Note: the PDK is modified. The flow below ran on IHP SG13G2 with a modified .lib file, in which the cells' delays, pin capacitances and power were randomly rescaled. The results are therefore not those of the original IHP SG13G2. The other PDK files (.lef, .gds, wire RC) are unchanged.

$ cat src/rtl/dmem_access_ctrl_pkg.sv
// Shared types and widths for the MEM-stage data-memory access controller.
// Revision: 1.0
`default_nettype none

package dmem_access_ctrl_pkg;

    localparam int DATA_W = 32;
    localparam int ADDR_W = 32;

    typedef enum logic [1:0] {
        IDLE = 2'd0,
        REQ  = 2'd1,
        RESP = 2'd2,
        DONE = 2'd3
    } state_t;

endpackage

`default_nettype wire

$ cat src/rtl/dmem_timeout_cnt.sv
// Clearable cycle counter that raises expire once it has counted TIMEOUT-1 cycles.
// Revision: 1.0
`default_nettype none

module dmem_timeout_cnt #(
    parameter int TIMEOUT = 64
) (
    input  logic clk,
    input  logic rst,
    input  logic clear,
    input  logic enable,
    output logic expire
);

    localparam int W = (TIMEOUT > 2) ? $clog2(TIMEOUT) : 1;

    logic [W-1:0] count;

    assign expire = (count == W'(TIMEOUT - 1));

    // Holds at the limit so a lingering enable can never wrap back to zero.
    always_ff @(posedge clk or posedge rst) begin
        if (rst) begin
            count <= '0;
        end else if (clear) begin
            count <= '0;
        end else if (enable && !expire) begin
            count <= count + W'(1);
        end
    end

endmodule

`default_nettype wire

$ cat src/rtl/dmem_access_ctrl.sv
// Sequences MEM-stage loads/stores against a variable-latency data memory,
// stalling the pipeline and bubbling WB until the access retires.
// Revision: 1.0
`default_nettype none

import dmem_access_ctrl_pkg::*;

module dmem_access_ctrl #(
    parameter int TIMEOUT = 64,
    parameter int CNT_W   = 16
) (
    input  logic              clk,
    input  logic              rst,
    input  logic              mem_r_en,
    input  logic              mem_w_en,
    input  logic [ADDR_W-1:0] addr_in,
    input  logic [DATA_W-1:0] wdata_in,
    output logic              dm_req,
    output logic              dm_we,
    output logic [ADDR_W-1:0] dm_addr,
    output logic [DATA_W-1:0] dm_wdata,
    input  logic              dm_gnt,
    input  logic              dm_rvalid,
    input  logic [DATA_W-1:0] dm_rdata,
    output logic [DATA_W-1:0] rd_data,
    output logic              stall,
    output logic              wb_bubble,
    output logic              timeout_err,
    output logic [CNT_W-1:0]  stall_cnt
);

    state_t state, state_nx;
    logic   acc;
    logic   to_clear;
    logic   to_en;
    logic   to_expire;
    logic   abandon;

    assign acc   = mem_r_en | mem_w_en;
    assign to_en = (state == REQ) || (state == RESP);

    // Completion in the expiry cycle wins over abandonment.
    assign abandon = to_expire &&
                     (((state == REQ)  && !dm_gnt) ||
                      ((state == RESP) && !dm_rvalid));

    dmem_timeout_cnt #(
        .TIMEOUT (TIMEOUT)
    ) u_timeout (
        .clk    (clk),
        .rst    (rst),
        .clear  (to_clear),
        .enable (to_en),
        .expire (to_expire)
    );

    always_ff @(posedge clk or posedge rst) begin
        if (rst) begin
            state <= IDLE;
        end else begin
            state <= state_nx;
        end
    end

    always_comb begin
        state_nx  = state;
        stall     = 1'b0;
        wb_bubble = 1'b0;
        dm_req    = 1'b0;
        to_clear  = 1'b0;
        case (state)
            IDLE: begin
                stall     = acc;
                wb_bubble = acc;
                if (acc) begin
                    to_clear = 1'b1;
                    state_nx = REQ;
                end
            end
            REQ: begin
                dm_req    = 1'b1;
                stall     = 1'b1;
                wb_bubble = 1'b1;
                if (dm_gnt) begin
                    state_nx = dm_we ? DONE : RESP;
                end else if (to_expire) begin
                    state_nx = DONE;
                end
            end
            RESP: begin
                stall     = 1'b1;
                wb_bubble = 1'b1;
                if (dm_rvalid || to_expire) begin
                    state_nx = DONE;
                end
            end
            DONE: begin
                state_nx = IDLE;
            end
            default: begin
                state_nx = IDLE;
            end
        endcase
    end

    always_ff @(posedge clk or posedge rst) begin
        if (rst) begin
            dm_we       <= 1'b0;
            dm_addr     <= '0;
            dm_wdata    <= '0;
            rd_data     <= '0;
            timeout_err <= 1'b0;
            stall_cnt   <= '0;
        end else begin
            if ((state == IDLE) && acc) begin
                dm_we    <= ~mem_r_en;
                dm_addr  <= addr_in;
                dm_wdata <= wdata_in;
            end
            if (abandon) begin
                rd_data     <= '0;
                timeout_err <= 1'b1;
            end else if ((state == RESP) && dm_rvalid) begin
                rd_data <= dm_rdata;
            end
            if (stall && (stall_cnt != {CNT_W{1'b1}})) begin
                stall_cnt <= stall_cnt + CNT_W'(1);
            end
        end
    end

endmodule

`default_nettype wire

$ cat config.mk
export PLATFORM = ihp-sg13g2
export DESIGN_NAME = dmem_access_ctrl
export DESIGN_NICKNAME = d
export VERILOG_FILES = /design/src/rtl/dmem_access_ctrl_pkg.sv /design/src/rtl/dmem_timeout_cnt.sv /design/src/rtl/dmem_access_ctrl.sv
export SDC_FILE = /design/constraint.sdc
export NUM_CORES = 1
export LEC_CHECK = 0
export BUFFER_PORTS_ARGS = -buffer_cell sg13g2_buf_2
export CORE_ASPECT_RATIO = 0.7
export CORE_MARGIN = 20
export CORE_UTILIZATION = 49
export DETAILED_ROUTE_END_ITERATION = 6
export GPL_ROUTABILITY_DRIVEN = 0
export GPL_TIMING_DRIVEN = 0
export LIB_FILES = /design/modified/sg13g2_stdcell_typ_1p20V_25C.lib
export PLACE_DENSITY = 0.87
export SLEW_MARGIN = 20
export SYNTH_ARGS = -nofsm -noshare
export SYNTH_HDL_FRONTEND = slang
export SYNTH_SLANG_ARGS = --single-unit
$ cat constraint.sdc
create_clock -name clk -period 5.35 [get_ports clk]
set_input_delay 0.8025 -clock clk [delete_from_list [all_inputs] [get_ports clk]]
set_output_delay 0.8025 -clock clk [all_outputs]
set_load 0.02 [all_outputs]
$ cat ihp-sg13g2_excerpts/config.mk
# Excerpt of ihp-sg13g2/config.mk
# A value set with ?= is a default, which the design's own settings replace.
export DONT_USE_CELLS += \
sg13g2_lgcp_1 \
sg13g2_sighold \
sg13g2_slgcp_1 \
sg13g2_dfrbp_2
export IO_PLACER_V ?= Metal2
export IO_PLACER_H ?= Metal3
export MIN_ROUTING_LAYER    ?= Metal2
export MAX_ROUTING_LAYER    ?= Metal5
$ cat ihp-sg13g2_excerpts/tech.lef
# Excerpt of ihp-sg13g2/lef/sg13g2_tech.lef
LAYER Metal1
  TYPE ROUTING ;
  DIRECTION HORIZONTAL ;
  PITCH 0.42 ;
  WIDTH 0.16 ;
END Metal1
LAYER Metal2
  TYPE ROUTING ;
  DIRECTION VERTICAL ;
  PITCH 0.48 ;
  WIDTH 0.20 ;
END Metal2
LAYER Metal3
  TYPE ROUTING ;
  DIRECTION HORIZONTAL ;
  PITCH 0.42 ;
  WIDTH 0.20 ;
END Metal3
LAYER Metal4
  TYPE ROUTING ;
  DIRECTION VERTICAL ;
  PITCH 0.48 ;
  WIDTH 0.20 ;
END Metal4
LAYER Metal5
  TYPE ROUTING ;
  DIRECTION HORIZONTAL ;
  PITCH 0.42 ;
  WIDTH 0.20 ;
END Metal5
# Excerpt of ihp-sg13g2/lef/sg13g2_stdcell.lef
SITE CoreSite
  CLASS CORE ;
  SIZE 0.48 BY 3.78 ;
END CoreSite
$ cat ihp-sg13g2_excerpts/setRC.tcl
# Excerpt of ihp-sg13g2/setRC.tcl
# Resistance in kohm and capacitance in pF, per um of wire. Final timing uses extracted values instead.
set_layer_rc -layer Metal2 -resistance 2.53519E-03 -capacitance 1.69121E-04
set_layer_rc -layer Metal3 -resistance 1.54329E-03 -capacitance 1.82832E-04
set_layer_rc -layer Metal4 -resistance 6.31424E-04 -capacitance 1.66454E-04
set_layer_rc -layer Metal5 -resistance 6.84051E-04 -capacitance 8.57431E-05
set_wire_rc -signal -resistance 2.07259E-03 -capacitance 1.73072E-04
set_wire_rc -clock -resistance 2.48603E-03 -capacitance 1.44812E-04
$ cat ihp-sg13g2_excerpts/modified/cells.lib
/* modified .lib: these are not the original PDK's values */
/* Excerpt of the modified library that the flow read. Cells: for some kinds of gate, the type with
   the most total area after synthesis (run 1). Some cells of the worst setup path after synthesis
   (run 1) are included. Delay tables are given for some arcs of that path, cut to the rows and
   columns near its slews and loads. Further tables are examples, with their first few index points
   only. Other cells, attributes and tables are omitted. */
/* /design/modified/sg13g2_stdcell_typ_1p20V_25C.lib (modified) */
library (sg13g2_stdcell_typ_1p20V_25C) {
  delay_model : table_lookup;
  capacitive_load_unit (1,pf);
  leakage_power_unit : "1pW";
  time_unit : "1ns";
  voltage_unit : "1V";
  input_threshold_pct_fall : 50;
  input_threshold_pct_rise : 50;
  nom_voltage : 1.2;
  output_threshold_pct_fall : 50;
  output_threshold_pct_rise : 50;
  slew_lower_threshold_pct_fall : 20;
  slew_lower_threshold_pct_rise : 20;
  slew_upper_threshold_pct_fall : 80;
  slew_upper_threshold_pct_rise : 80;
  power_lut_template (POWER_7x7ds1) {
    variable_1 : input_transition_time;
    variable_2 : total_output_net_capacitance;
  }
  lu_table_template (TIMING_DELAY_7x7ds1) {
    variable_1 : input_net_transition;
    variable_2 : total_output_net_capacitance;
  }
  power_lut_template (passive_POWER_7x1ds1) {
    variable_1 : input_transition_time;
  }
  cell (sg13g2_a21oi_1) {
    area : 9.072;
    cell_leakage_power : 70.9757;
    pin (Y) {
      direction : "output";
      function : "!((A1*A2)+B1)";
      timing () {
        related_pin : "A1";
        timing_sense : negative_unate;
        timing_type : combinational;
        cell_rise (TIMING_DELAY_7x7ds1) {
          index_1 ("0.0186, 0.0966");
          index_2 ("0.001, 0.0234, 0.039");
          values ( \
            "0.0661434, 0.251971, 0.378918", \
            "0.102433, 0.297738, 0.425283" \
          );
        }
      }
    }
    pin (A1) {
      direction : "input";
      capacitance : 0.00274267;
    }
    pin (A2) {
      direction : "input";
      capacitance : 0.00277504;
    }
    pin (B1) {
      direction : "input";
      capacitance : 0.00261924;
    }
  }
  cell (sg13g2_and4_1) {
    area : 14.5152;
    cell_leakage_power : 77.4736;
    pin (X) {
      direction : "output";
      function : "(A*B*C*D)";
      timing () {
        related_pin : "A";
        timing_sense : positive_unate;
        timing_type : combinational;
        cell_rise (TIMING_DELAY_7x7ds1) {
          index_1 ("0.0186, 0.0966, 0.174");
          index_2 ("0.001, 0.0234");
          values ( \
            "0.184328, 0.318573", \
            "0.233053, 0.368409", \
            "0.272848, 0.40969" \
          );
        }
      }
    }
    pin (A) {
      direction : "input";
      capacitance : 0.00319919;
    }
    pin (B) {
      direction : "input";
      capacitance : 0.00336932;
    }
    pin (C) {
      direction : "input";
      capacitance : 0.00336311;
    }
    pin (D) {
      direction : "input";
      capacitance : 0.00337385;
    }
  }
  cell (sg13g2_buf_1) {
    area : 7.2576;
    cell_leakage_power : 79.4282;
    pin (X) {
      direction : "output";
      function : "A";
      timing () {
        related_pin : "A";
        timing_sense : positive_unate;
        timing_type : combinational;
        cell_fall (TIMING_DELAY_7x7ds1) {
          index_1 ("0.0186, 0.0966, 0.174, 0.3294");
          index_2 ("0.001, 0.0234");
          values ( \
            "0.0490094, 0.100339", \
            "0.0794976, 0.132186", \
            "0.0980415, 0.152022", \
            "0.123434, 0.180968" \
          );
        }
      }
    }
    pin (A) {
      direction : "input";
      capacitance : 0.00262553;
    }
  }
  cell (sg13g2_dfrbpq_1) {
    area : 48.9888;
    cell_leakage_power : 342.046;
    pin (Q) {
      direction : "output";
      function : "IQ";
      timing () {
        related_pin : "CLK";
        timing_sense : non_unate;
        timing_type : rising_edge;
        cell_rise (TIMING_DELAY_7x7ds1) {
          index_1 ("0.0186, 0.0966, 0.174");
          index_2 ("0.001, 0.0234");
          values ( \
            "0.234468, 0.332334", \
            "0.290824, 0.389553", \
            "0.329328, 0.427875" \
          );
        }
      }
    }
    pin (CLK) {
      direction : "input";
      capacitance : 0.0034898;
      internal_power () {
        rise_power (passive_POWER_7x1ds1) {
          index_1 ("0.0186, 0.0966");
          values ( \
            "0.00950025, 0.00916803" \
          );
        }
      }
    }
    pin (D) {
      direction : "input";
      capacitance : 0.00178872;
    }
    pin (RESET_B) {
      direction : "input";
      capacitance : 0.00640919;
    }
    ff (IQ,IQN) {
      clear : "RESET_B'";
      clocked_on : "CLK";
      next_state : "D";
    }
  }
  cell (sg13g2_inv_1) {
    area : 5.4432;
    cell_leakage_power : 32.1316;
    pin (Y) {
      direction : "output";
      function : "!(A)";
      timing () {
        related_pin : "A";
        timing_sense : negative_unate;
        timing_type : combinational;
        cell_fall (TIMING_DELAY_7x7ds1) {
          index_1 ("0.0966, 0.174");
          index_2 ("0.001, 0.0234, 0.039");
          values ( \
            "0.0535737, 0.159098, 0.209901", \
            "0.0680492, 0.205058, 0.264832" \
          );
        }
      }
    }
    pin (A) {
      direction : "input";
      capacitance : 0.00369901;
    }
  }
  cell (sg13g2_mux2_1) {
    area : 18.144;
    cell_leakage_power : 110.853;
    pin (X) {
      direction : "output";
      function : "(!S*A0)+(S*A1)";
      timing () {
        related_pin : "A0";
        timing_sense : positive_unate;
        timing_type : combinational;
        cell_rise (TIMING_DELAY_7x7ds1) {
          index_1 ("0.0186, 0.0966");
          index_2 ("0.001, 0.0234, 0.039");
          values ( \
            "0.0956479, 0.181146, 0.234887", \
            "0.138643, 0.224544, 0.278402" \
          );
        }
      }
      internal_power () {
        related_pin : "S";
        rise_power (POWER_7x7ds1) {
          index_1 ("0.0186, 0.0966, 0.174");
          index_2 ("0.001, 0.0234");
          values ( \
            "0.00626297, 0.00652559", \
            "0.00619995, 0.00644924", \
            "0.00617842, 0.00637886" \
          );
        }
      }
    }
    pin (A0) {
      direction : "input";
      capacitance : 0.00319763;
    }
    pin (A1) {
      direction : "input";
      capacitance : 0.0033173;
    }
    pin (S) {
      direction : "input";
      capacitance : 0.00580786;
    }
  }
  cell (sg13g2_nand2_1) {
    area : 7.2576;
    cell_leakage_power : 62.5591;
    pin (Y) {
      direction : "output";
      function : "!(A*B)";
      timing () {
        related_pin : "A";
        timing_sense : negative_unate;
        timing_type : combinational;
        cell_rise (TIMING_DELAY_7x7ds1) {
          index_1 ("0.0186, 0.0966");
          index_2 ("0.001, 0.0234");
          values ( \
            "0.0322596, 0.123342", \
            "0.062062, 0.183908" \
          );
        }
      }
      internal_power () {
        related_pin : "B";
        rise_power (POWER_7x7ds1) {
          index_1 ("0.0186, 0.0966, 0.174");
          index_2 ("0.001, 0.0234");
          values ( \
            "0.00203324, 0.00218702", \
            "0.00187423, 0.00204513", \
            "0.00199549, 0.00198085" \
          );
        }
      }
    }
    pin (A) {
      direction : "input";
      capacitance : 0.00314566;
    }
    pin (B) {
      direction : "input";
      capacitance : 0.00324615;
    }
  }
  cell (sg13g2_nor2_1) {
    area : 7.2576;
    cell_leakage_power : 38.974;
    pin (Y) {
      direction : "output";
      function : "!(A+B)";
      timing () {
        related_pin : "A";
        timing_sense : negative_unate;
        timing_type : combinational;
        cell_rise (TIMING_DELAY_7x7ds1) {
          index_1 ("0.0186, 0.0966");
          index_2 ("0.001, 0.0234, 0.039");
          values ( \
            "0.0549517, 0.226521, 0.344132", \
            "0.0859499, 0.267292, 0.385299" \
          );
        }
      }
    }
    pin (A) {
      direction : "input";
      capacitance : 0.00279743;
    }
    pin (B) {
      direction : "input";
      capacitance : 0.00268554;
    }
  }
  cell (sg13g2_o21ai_1) {
    area : 9.072;
    cell_leakage_power : 62.0536;
    pin (Y) {
      direction : "output";
      function : "!((A1+A2)*B1)";
      timing () {
        related_pin : "A1";
        timing_sense : negative_unate;
        timing_type : combinational;
        cell_rise (TIMING_DELAY_7x7ds1) {
          index_1 ("0.0186, 0.0966, 0.174");
          index_2 ("0.001, 0.0234");
          values ( \
            "0.0741941, 0.248226", \
            "0.105837, 0.284196", \
            "0.126411, 0.314979" \
          );
        }
      }
    }
    pin (A1) {
      direction : "input";
      capacitance : 0.00310183;
    }
    pin (A2) {
      direction : "input";
      capacitance : 0.00307335;
    }
    pin (B1) {
      direction : "input";
      capacitance : 0.00295286;
    }
  }
  cell (sg13g2_or2_1) {
    area : 9.072;
    cell_leakage_power : 51.7028;
    pin (X) {
      direction : "output";
      function : "(A+B)";
    }
    pin (A) {
      direction : "input";
      capacitance : 0.00219719;
    }
    pin (B) {
      direction : "input";
      capacitance : 0.00204444;
    }
  }
  cell (sg13g2_or4_1) {
    area : 14.5152;
    pin (X) {
      direction : "output";
      function : "(A+B+C+D)";
      timing () {
        related_pin : "A";
        timing_sense : positive_unate;
        timing_type : combinational;
        cell_fall (TIMING_DELAY_7x7ds1) {
          index_1 ("0.0186, 0.0966");
          index_2 ("0.001, 0.0234, 0.039");
          values ( \
            "0.242223, 0.35528, 0.408662", \
            "0.276263, 0.389293, 0.443609" \
          );
        }
      }
    }
    pin (A) {
      direction : "input";
      capacitance : 0.00230319;
    }
    pin (B) {
      direction : "input";
      capacitance : 0.00222246;
    }
    pin (C) {
      direction : "input";
      capacitance : 0.00219331;
    }
    pin (D) {
      direction : "input";
      capacitance : 0.00212024;
    }
  }
  cell (sg13g2_xor2_1) {
    area : 14.5152;
    cell_leakage_power : 75.775;
    pin (X) {
      direction : "output";
      function : "(A^B)";
      timing () {
        related_pin : "A";
        timing_sense : non_unate;
        timing_type : combinational;
        cell_rise (TIMING_DELAY_7x7ds1) {
          index_1 ("0.0186, 0.0966, 0.174");
          index_2 ("0.001, 0.0234");
          values ( \
            "0.0651861, 0.21164", \
            "0.096947, 0.248381", \
            "0.116384, 0.279309" \
          );
        }
      }
    }
    pin (A) {
      direction : "input";
      capacitance : 0.00591763;
    }
    pin (B) {
      direction : "input";
      capacitance : 0.00528968;
    }
  }
}
The following results are with the modified .lib, not the original.
Use of the excerpt's cells after synthesis (run 1):

Instances and area
* dfrbpq_1: count 122, area 5976.6 µm²
* mux2_1: count 70, area 1270.1 µm²
* nand2_1: count 69, area 500.8 µm²
* a21oi_1: count 46, area 417.3 µm²
* buf_1: count 20, area 145.2 µm²
* xor2_1: count 7, area 101.6 µm²
* nor2_1: count 10, area 72.6 µm²
* o21ai_1: count 7, area 63.5 µm²
* inv_1: count 11, area 59.9 µm²
* or2_1: count 4, area 36.3 µm²
* and4_1: count 2, area 29.0 µm²
* or4_1: count 1, area 14.5 µm²
* types not in the excerpt (14): count 43, area 442.6 µm²
* total: count 412, area 9130.0 µm²

Worst setup path after synthesis (run 1), arc by arc:

Ideal clock, no wire load.

* path kind: input -> output
* arrival at the input port: 0.8025 ns

Arc by arc
* or4_1: pins A to X, edge in and out fall to fall, input slew 0.0000 ns, load 0.0026 pF, arc delay 0.2421 ns
* buf_1: pins A to X, edge in and out fall to fall, input slew 0.0544 ns, load 0.0220 pF, arc delay 0.1117 ns
* nand2_1: pins A to Y, edge in and out fall to rise, input slew 0.0706 ns, load 0.0126 pF, arc delay 0.1101 ns
* inv_1: pins A to Y, edge in and out rise to fall, input slew 0.1222 ns, load 0.0285 pF, arc delay 0.1918 ns
* buf_1: pins A to X, edge in and out fall to fall, input slew 0.1471 ns, load 0.0200 pF, arc delay 0.1370 ns

* arrival time: 1.5952 ns
* data required time: 4.5475 ns
* setup slack: 2.9523 ns

The following results are with the modified .lib, not the original.
==> reports/qor.txt, run 1 <==
Clock network power share: 0.287
Post-Synthesis Cell Area: 9130 um2
Util after Layout: 0.725
Sequential area share after synthesis: 0.655
Row count: 29
R2R Path End: stall_cnt[9]$_DFFE_PP0P_
Combinational family with the most area after synthesis: multiplexers
Yosys top cell by area: dfrbpq_1
Post-CTS sizing: 0
Largest fanout on the critical path: 7
Cells on worst reg2reg path: 5
Sequential share of power: 0.450
Area added between synthesis and finish: 41.6%
Proportion of layout cells with a drive suffix above 1: 0.373
Power per cell area: 295 nW/um2
Routed Antenna Nets: 0
DRT iter0 DRCs: 168
IO buf count: 218
Endpoints failing setup: 0
Ranking of synthesized cells by area: dfrbpq_1, mux2_1, nand2_1, a21oi_1, buf_1
Synthesized instance count: 412
Crit share post-route: 0.483
Commonest non-fill, non-tap cell in the layout: buf_2
Flop-to-flop setup slack: 3450 ps
Yosys top cell area share: 0.655
Nets: 822
Clock transition at the registers of the reported paths: 20 ps
WL final: 22900 um
Worst slew margin: 0.792
Die Y: 154 um
RR Startpoint: state[1]$_DFFE_PP0P_
Compound-Gate Fraction of Synth Area: 0.0564
Largest net degree at the start of global routing: 17
Vias per std cell: 5.78
RSZ-0062 raised after global routing: false
Fin cells: 724
Min-Delay Endpoint: stall_cnt[9]$_DFFE_PP0P_
Cell leakage power: 280 nW
Dpl cells: 669
Initial antenna violation count: 0
Synth Register Bits: 122
Most frequent cells in the layout: buf_2, dfrbpq_1, mux2_1, nand2_1, buf_1
Die extent in x: 203 um
Global routing usage on Metal4: 0
IO Count: 219
Hold Buf Count CTS: 0
CP Capture Type: output pin
Max-fanout violation count: 1
H-tree depth: 5
Switching pwr: 0.00118 W
WS Path Type: in -> out
Setup ws final: 2760 ps
Int Pwr: 0.00263 W
Router iterations before antenna repair: 4
Overall routing resource usage: 0.0959
Hold Crit Class: reg -> reg
Data required, critical path: 4550 ps
Switching share of power: 0.310
Tap Cells: 0
# diodes: 0
Starting Density: 0.512
Metal3 GRT Util: 0.143
VDD IR max: 5030 uV
Clk sinks: 122
Synth Warn #: 1
Clock latency on the worst-skew pair: 360 ps
Fmax: 387 MHz
Total grt overflow: 0
Max-cap violations: 0
Clock buffer count from CTS: 49
Post-synthesis xor/xnor area fraction: 0.0143
Most used routing layer in global routing: Metal2
Combinational cell fraction of total power: 0.264
Mapped Nets: 514
Placed Area: 11400 um2
Fin crit period: 2590 ps
Number of global-route vias before repair: 4488
Hold_ws: 449 ps
First-pass GRT wire length: 34100 um
Slew @ Worst Pin: 522 ps
Failing checks: max-fanout violations
Metal2 Use GR: 0.255
Hold path startpoint: stall_cnt[9]$_DFFE_PP0P_
Hold Fails Final Rpt: 0
Cell area after layout: 12900 um2
Synth unique cells: 26
Clk root buf: buf_8
Startpoint types: input port
Clock skew: 13.8 ps
Vias: 4184
Setup bufs post-CTS: 0
Residual DRC count: 0
DP Worst Slack: 2770 ps
Routed len/inst: 31.6 um
WP data arrival: 1780 ps
Hold Path Cell Cnt: 1
Status: complete, but fails checks
Post-detail-place hpwl: 18000 um
Average size of a mapped cell: 22.2 um2
Fill cells: 782
Full die area: 31300 um2
Clock buffer depth: 3
Core ar.: 17800 um2
Post-synthesis mux area share: 0.139
Final Max Tran Viols: 0
CTS tree: done
Simple-gate portion of the synthesized area: 0.113
## power groups by stage
stage	clock [W]	combinational, W	sequential (W)
after global routing	0.00115	0.00108	0.00174
after floorplan	0	0.000369	0.00191
after global placement	0	0.000955	0.00171
after CTS	0.00110	0.00102	0.00171
after detailed placement	0	0.00101	0.00171
final	0.00109	0.00101	0.00171
## layout make-up
cell class,instances,area (um2),area share
plain buffers,20,145,0.0112
clock buffers,49,1500,0.116
clock inverters,6,32.7,0.00253
inverters,11,59.9,0.00463
multi-input cells,259,2950,0.228
flip-flops and latches,122,5980,0.462
repair buffers,257,2260,0.175
## Yosys cell counts
library cell and n:
nor4_1 2, nand3b_1 1, and4_1 2, nand2b_1 4, xnor2_1 2, o21ai_1 7
a22oi_1 2, xor2_1 7, mux2_1 70, nor2_1 10, inv_1 11, and2_1 2
a21oi_1 46, buf_1 20, nand3_1 8, nand2_2 1, nor2b_1 5, or2_1 4
nand4_1 7, nand2_1 69, nor3_2 1, dfrbpq_1 122, or4_1 1, nor3_1 6
a21o_1 1, or3_2 1
## critical path, stage by stage
cell     delay, ps
buf_2           70
or4_1          270
buf_1          140
nand2_1        140
inv_1          180
buf_1          100
buf_2           90
## stage by stage
step / TNS (ps) / total power (W)
after detailed placement: 0 / 0.00272
after CTS: 0 / 0.00383
after global placement: -63840 / 0.00267
final: 0 / 0.00381
after global routing: 0 / 0.00397
after floorplan: 0 / 0.00228
## sequential cells by signal (all words and copies together) (netlist names)
signal,count
u_timeout.count,6
rd_data,32
dm_we,1
state,2
stall_cnt,16
timeout_err,1
dm_wdata,32
dm_addr,32
## routing by layer
metal	vias up	routed length [um]	part of all wire
Metal2	1987	13000	0.57
Metal1	2140	-	-
Metal4	0	323	0.014
Metal3	57	9590	0.42
Metal5	-	0	0
## how the worst max path moves through the flow
stage              from                endpoint  slack (ps)
2_1_floorplan       rst  dm_addr[0]$_DFFE_PP0P_         420
3_3_place_gp        rst  dm_addr[9]$_DFFE_PP0P_        -580
3_5_place_dp   mem_r_en               wb_bubble        2770
4_1_cts        mem_r_en               wb_bubble        2770
5_1_grt        mem_r_en               wb_bubble        2680
6_report       mem_r_en               wb_bubble        2760
## cells by family after synthesis
logic type / count (synthesis)
compound gates: 56
simple gates: 124
mux: 70
xor+xnor: 9
flops: 122
buf+inv: 31
(Power assumes the default switching activity.)
==> inputs of run 2 (changes only) <==
clock period = 2.6 ns   (was 5.35 ns; I/O delays follow)
The following results are with the modified .lib, not the original.
==> run 2 against run 1 <==
Against the previous run:
- register-to-register slack worse by 2800 ps
- largest power group unchanged
- clock-buffer cell count stayed put
- critical endpoint unchanged
- hold slack worse by 210 ps
- total power is 110% higher
- clock power is 110% higher
- sequential share of layout area hardly changed
- critical path type is now reg -> out
- first-iteration DRC count is 86% higher
- final area hardly changed
- setup slack worse by 2300 ps
- routed wire length is 6.1% higher
- the run still ends with max-fanout violations unresolved
==> reports/qor.txt, run 2 (synthesized netlist as in run 1, its figures left out) <==
Clock buffer depth: 3
Worst path slowest cell: dfrbpq_1
Nets: 822
Hold Buf Count CTS: 0
Slew @ Worst Pin: 498 ps
Post-CTS sizing: 0
H-tree depth: 5
Fmax: 475 MHz
WL final: 24300 um
Hold_ws: 241 ps
Status: complete, but fails checks
Vias: 4251
Clock transition at the registers of the reported paths: 20 ps
Router iterations before antenna repair: 4
Crit share post-route: 0.809
Clk sinks: 122
Area added between synthesis and finish: 41.7%
Die Y: 154 um
# diodes: 0
Starting Density: 0.512
RR Startpoint: state[1]$_DFFE_PP0P_
Clock skew: 7.65 ps
Startpoint types: register
Row count: 29
R2R Path End: stall_cnt[9]$_DFFE_PP0P_
Die extent in x: 203 um
Hold Crit Class: in -> reg
Largest regs: dm_addr (32), dm_wdata (32), rd_data (32)
Vias per std cell: 5.87
Setup bufs post-CTS: 0
Initial antenna violation count: 0
Flop-to-flop setup slack: 660 ps
Most frequent cell on the critical path: buf_1
Overall routing resource usage: 0.103
Full die area: 31300 um2
DRT iter0 DRCs: 313
Worst Setup SP: state[1]$_DFFE_PP0P_
Endpoints failing setup: 0
WP data arrival: 1710 ps
Largest net degree at the start of global routing: 17
WS Path Type: reg -> out
Clk root buf: buf_8
Setup crit end: wb_bubble
Power per cell area: 611 nW/um2
RSZ-0062 raised after global routing: false
IO Count: 219
Largest fanout on the critical path: 7
Total grt overflow: 0
Commonest non-fill, non-tap cell in the layout: buf_2
Data required, critical path: 2210 ps
Final TNS setup: 0 ps
CTS tree: done
Hold Fails Final Rpt: 0
Residual DRC count: 0
Most frequent cells in the layout: buf_2, dfrbpq_1, mux2_1, nand2_1, buf_1
Crit-path cells: or4_1 -> buf_1 -> nand2_1 -> inv_1 -> buf_1 -> buf_2
Cells on worst reg2reg path: 5
Proportion of layout cells with a drive suffix above 1: 0.374
Clock buffer count from CTS: 49
Post-detail-place hpwl: 18500 um
Worst slew margin: 0.801
Core ar.: 17800 um2
VDD IR max: 7240 uV
CP Capture Type: output pin
Routed Antenna Nets: 0
Tap Cells: 0
Max-cap violations: 0
Final Max Tran Viols: 0
Max-fanout violation count: 1
Routed len/inst: 33.5 um
First-pass GRT wire length: 35900 um
Number of global-route vias before repair: 4474
IO buf count: 218
Failing checks: max-fanout violations
Fin crit period: 2100 ps
Clock latency on the worst-skew pair: 350 ps
Cell leakage power: 283 nW
CP max stage delay: 400 ps
==> run 2: cell count changes in the layout (fill, tap and decap cells not counted) <==
cell   previous run  this run
inv_1            17        16
inv_4             0         1
==> run 2: final cells by class <==
class                           instances  area, um2
Timing Repair Buffer                  257       2260
Fill cell                             741       4900
Multi-Input combinational cell        259       2950
Clock inverter                          6       32.7
Sequential cell                       122       5980
Clock buffer                           49       1500
Inverter                               11       65.3
Buffer                                 20        145
==> run 2: where the power goes <==
group | internal, W | switching, W
Combinational | 0.000806 | 0.00130
Sequential | 0.00318 | 0.000368
Clock | 0.00143 | 0.000826
==> run 2: per-stage QoR <==
stage | util | area, um2 | setup WS [ps] | power (W) | std cells
after CTS | 0.725 | 12900 | 484 | 0.00793 | 723
after global routing | 0.725 | 12900 | 329 | 0.00823 | 724
after floorplan | - | 9140 | 899 | 0.00467 | 412
final | 0.725 | 12900 | 497 | 0.00791 | 724
after detailed placement | 0.638 | 11400 | 668 | 0.00561 | 668
after global placement | 0.623 | 11100 | 548 | 0.00546 | 630
==> run 2: worst max-delay path: cells and delay by family, from the launching register on <==
kind                   cells  cell delay, ps
buffers and inverters      4             560
DFF                        1             400
and+or+nand+nor            2             410
==> run 2: how the worst min path moves through the flow <==
stage                                              start                              to  slack, ps  cells after the start
final                                           mem_r_en               dm_we$_DFFE_PP0P_        240                      2
after global routing                        dm_rdata[17]         rd_data[17]$_DFFE_PP0P_        240                      3
after CTS                                       mem_r_en               dm_we$_DFFE_PP0P_        230                      2
after detailed placement       stall_cnt[12]$_DFFE_PP0P_       stall_cnt[12]$_DFFE_PP0P_        440                      1
after global placement          stall_cnt[9]$_DFFE_PP0P_        stall_cnt[9]$_DFFE_PP0P_        420                      1
after floorplan           u_timeout.count[1]$_DFFE_PP0P_  u_timeout.count[1]$_DFFE_PP0P_        460                      2
==> run 2: metal layers <==
metal,wire length [um],global-route usage,vias up
Metal1,-,-,2142
Metal2,12800,0.255,2024
Metal3,11000,0.166,85
Metal4,420,0.000996,0
Metal5,0,0,-
==> inputs of run 3 (changes only) <==
CORE_UTILIZATION = 44   (was 49)
PLACE_DENSITY = 0.83   (was 0.87)
clock period = 1.7 ns   (was 2.6 ns; I/O delays follow)
The following results are with the modified .lib, not the original.
==> run 3 against run 2 <==
Against the previous run:
- the run still ends with max-fanout violations unresolved
- die area is 8.7% higher
- clock-buffer cell count unchanged
- total power increased by 53%
- first-iteration DRC count down 23%
- critical path type unchanged
- largest cell class unchanged
- largest power group unchanged
==> reports/qor.txt, run 3 (synthesized netlist as in run 1, its figures left out) <==
RSZ-0062 raised after global routing: true
Proportion of layout cells with a drive suffix above 1: 0.407
Power per cell area: 918 nW/um2
First-pass GRT wire length: 34400 um
Failing checks: max-fanout violations
WS Path Type: reg -> out
Fill cells: 943
Setup ws final: 28.8 ps
Max-cap violations: 0
Core ar.: 20100 um2
Slew @ Worst Pin: 310 ps
WP data arrival: 1420 ps
VDD IR max: 13300 uV
Residual DRC count: 0
Hold Crit Class: in -> reg
Number of global-route vias before repair: 4624
Endpoints failing setup: 0
Vias per std cell: 5.82
Fin cells: 738
IO buf count: 218
Crit share post-route: 0.983
Routed len/inst: 31.4 um
Hold Buf Count CTS: 0
Max-fanout violation count: 1
Die extent in x: 212 um
Post-detail-place hpwl: 17700 um
CTS tree: done
Hold Path Cell Cnt: 2
# diodes: 0
Status: complete, but fails checks
Data required, critical path: 1440 ps
Cells on worst reg2reg path: 5
IO Count: 219
Placed Area: 11400 um2
Router iterations before antenna repair: 4
Dpl cells: 668
Metal2 Use GR: 0.224
H-tree depth: 5
Row count: 31
WL final: 23200 um
Tap Cells: 0
CP Capture Type: output pin
Most frequent cells in the layout: buf_2, dfrbpq_1, mux2_1, nand2_1, buf_1
Largest net degree at the start of global routing: 17
Most used routing layer in global routing: Metal2
Largest fanout on the critical path: 7
DP Worst Slack: -244 ps
Global routing usage on Metal4: 0
Clk root buf: buf_8
Fin crit period: 1670 ps
Routed Antenna Nets: 0
Area added between synthesis and finish: 44.1%
Worst slew margin: 0.877
Metal3 GRT Util: 0.142
Clock buffer count from CTS: 49
Commonest non-fill, non-tap cell in the layout: buf_2
Clock transition at the registers of the reported paths: 20 ps
DRT iter0 DRCs: 242
Clk sinks: 122
Clock latency on the worst-skew pair: 360 ps
Clock buffer depth: 3
Final Max Tran Viols: 0
Cell area after layout: 13200 um2
Fmax: 598 MHz
Startpoint types: register
Total grt overflow: 0
Clock skew: 8.94 ps
Vias: 4298
Starting Density: 0.453
Hold Fails Final Rpt: 0
Overall routing resource usage: 0.0892
Cell leakage power: 370 nW
Nets: 836
Die Y: 161 um
Initial antenna violation count: 0
Full die area: 34100 um2
Largest regs: dm_addr (32), dm_wdata (32), rd_data (32)
==> run 3: cell types whose count changed in the layout (fill, tap and decap cells not counted), moves of 3 or more <==
cell and delta:
buf_4 +6, a21oi_2 +3, dfrbpq_2 +4, a21oi_1 -3
buf_2 +9, dfrbpq_1 -4
==> run 3: cell type report <==
type                            count  area (um2)  share of cell area
Sequential cell                   122        5980               0.455
Multi-Input combinational cell    259        3000               0.228
Timing Repair Buffer              271        2410               0.183
Clock buffer                       49        1500               0.114
Buffer                             20         160              0.0121
Inverter                           11        67.1             0.00510
Clock inverter                      6        32.7             0.00248
==> run 3: where the power goes <==
part	internal, W	switching [W]	total [W]
sequential	0.00487	0.000541	0.00541
combinational	0.00129	0.00193	0.00322
clock	0.00218	0.00126	0.00344
==> run 3: critical path: stages, from the launching register on <==
cell,delay (ps)
dfrbpq_2,320
or4_1,280
buf_4,100
nand2_2,90
inv_2,100
buf_1,80
buf_2,90
==> run 3: stage by stage <==
step	TNS [ps]	hold WS, ps	util	power (W)
global placement	-25050	413	0.552	0.00834
finish	0	111	0.653	0.0121
global route	-99.5	89.5	0.653	0.0126
detailed placement	-11410	428	0.566	0.00857
CTS	-11.7	101	0.647	0.0121
floorplan	0	368	-	0.00714
==> run 3: path summary, 6_finish.rpt <==
check	slack [ps]	startpoint	endpoint
setup / recovery	30	state[1]$_DFFE_PP0P_	wb_bubble
hold / removal	110	mem_r_en	dm_we$_DFFE_PP0P_
setup reg to reg	90	state[1]$_DFFE_PP0P_	u_timeout.count[4]$_DFFE_PP0P_
hold reg to reg	450	stall_cnt[9]$_DFFE_PP0P_	stall_cnt[9]$_DFFE_PP0P_
max in group asynchronous	670	rst	rd_data[10]$_DFFE_PP0P_
min in group asynchronous	430	rst	dm_addr[9]$_DFFE_PP0P_
==> run 3: layer usage <==
layer	routed length, um	share of wire	vias up
Metal4	231	0.010	2
Metal3	10300	0.45	69
Metal1	-	-	2162
Metal2	12600	0.54	2065
Metal5	7	0.00030	-
==> run 3: timing repair <==
item                                    CTS  global route
endpoints found under the setup margin   89            85
setup buffers                             7             8
resized for setup                        17            17
pin swaps                                 4             7
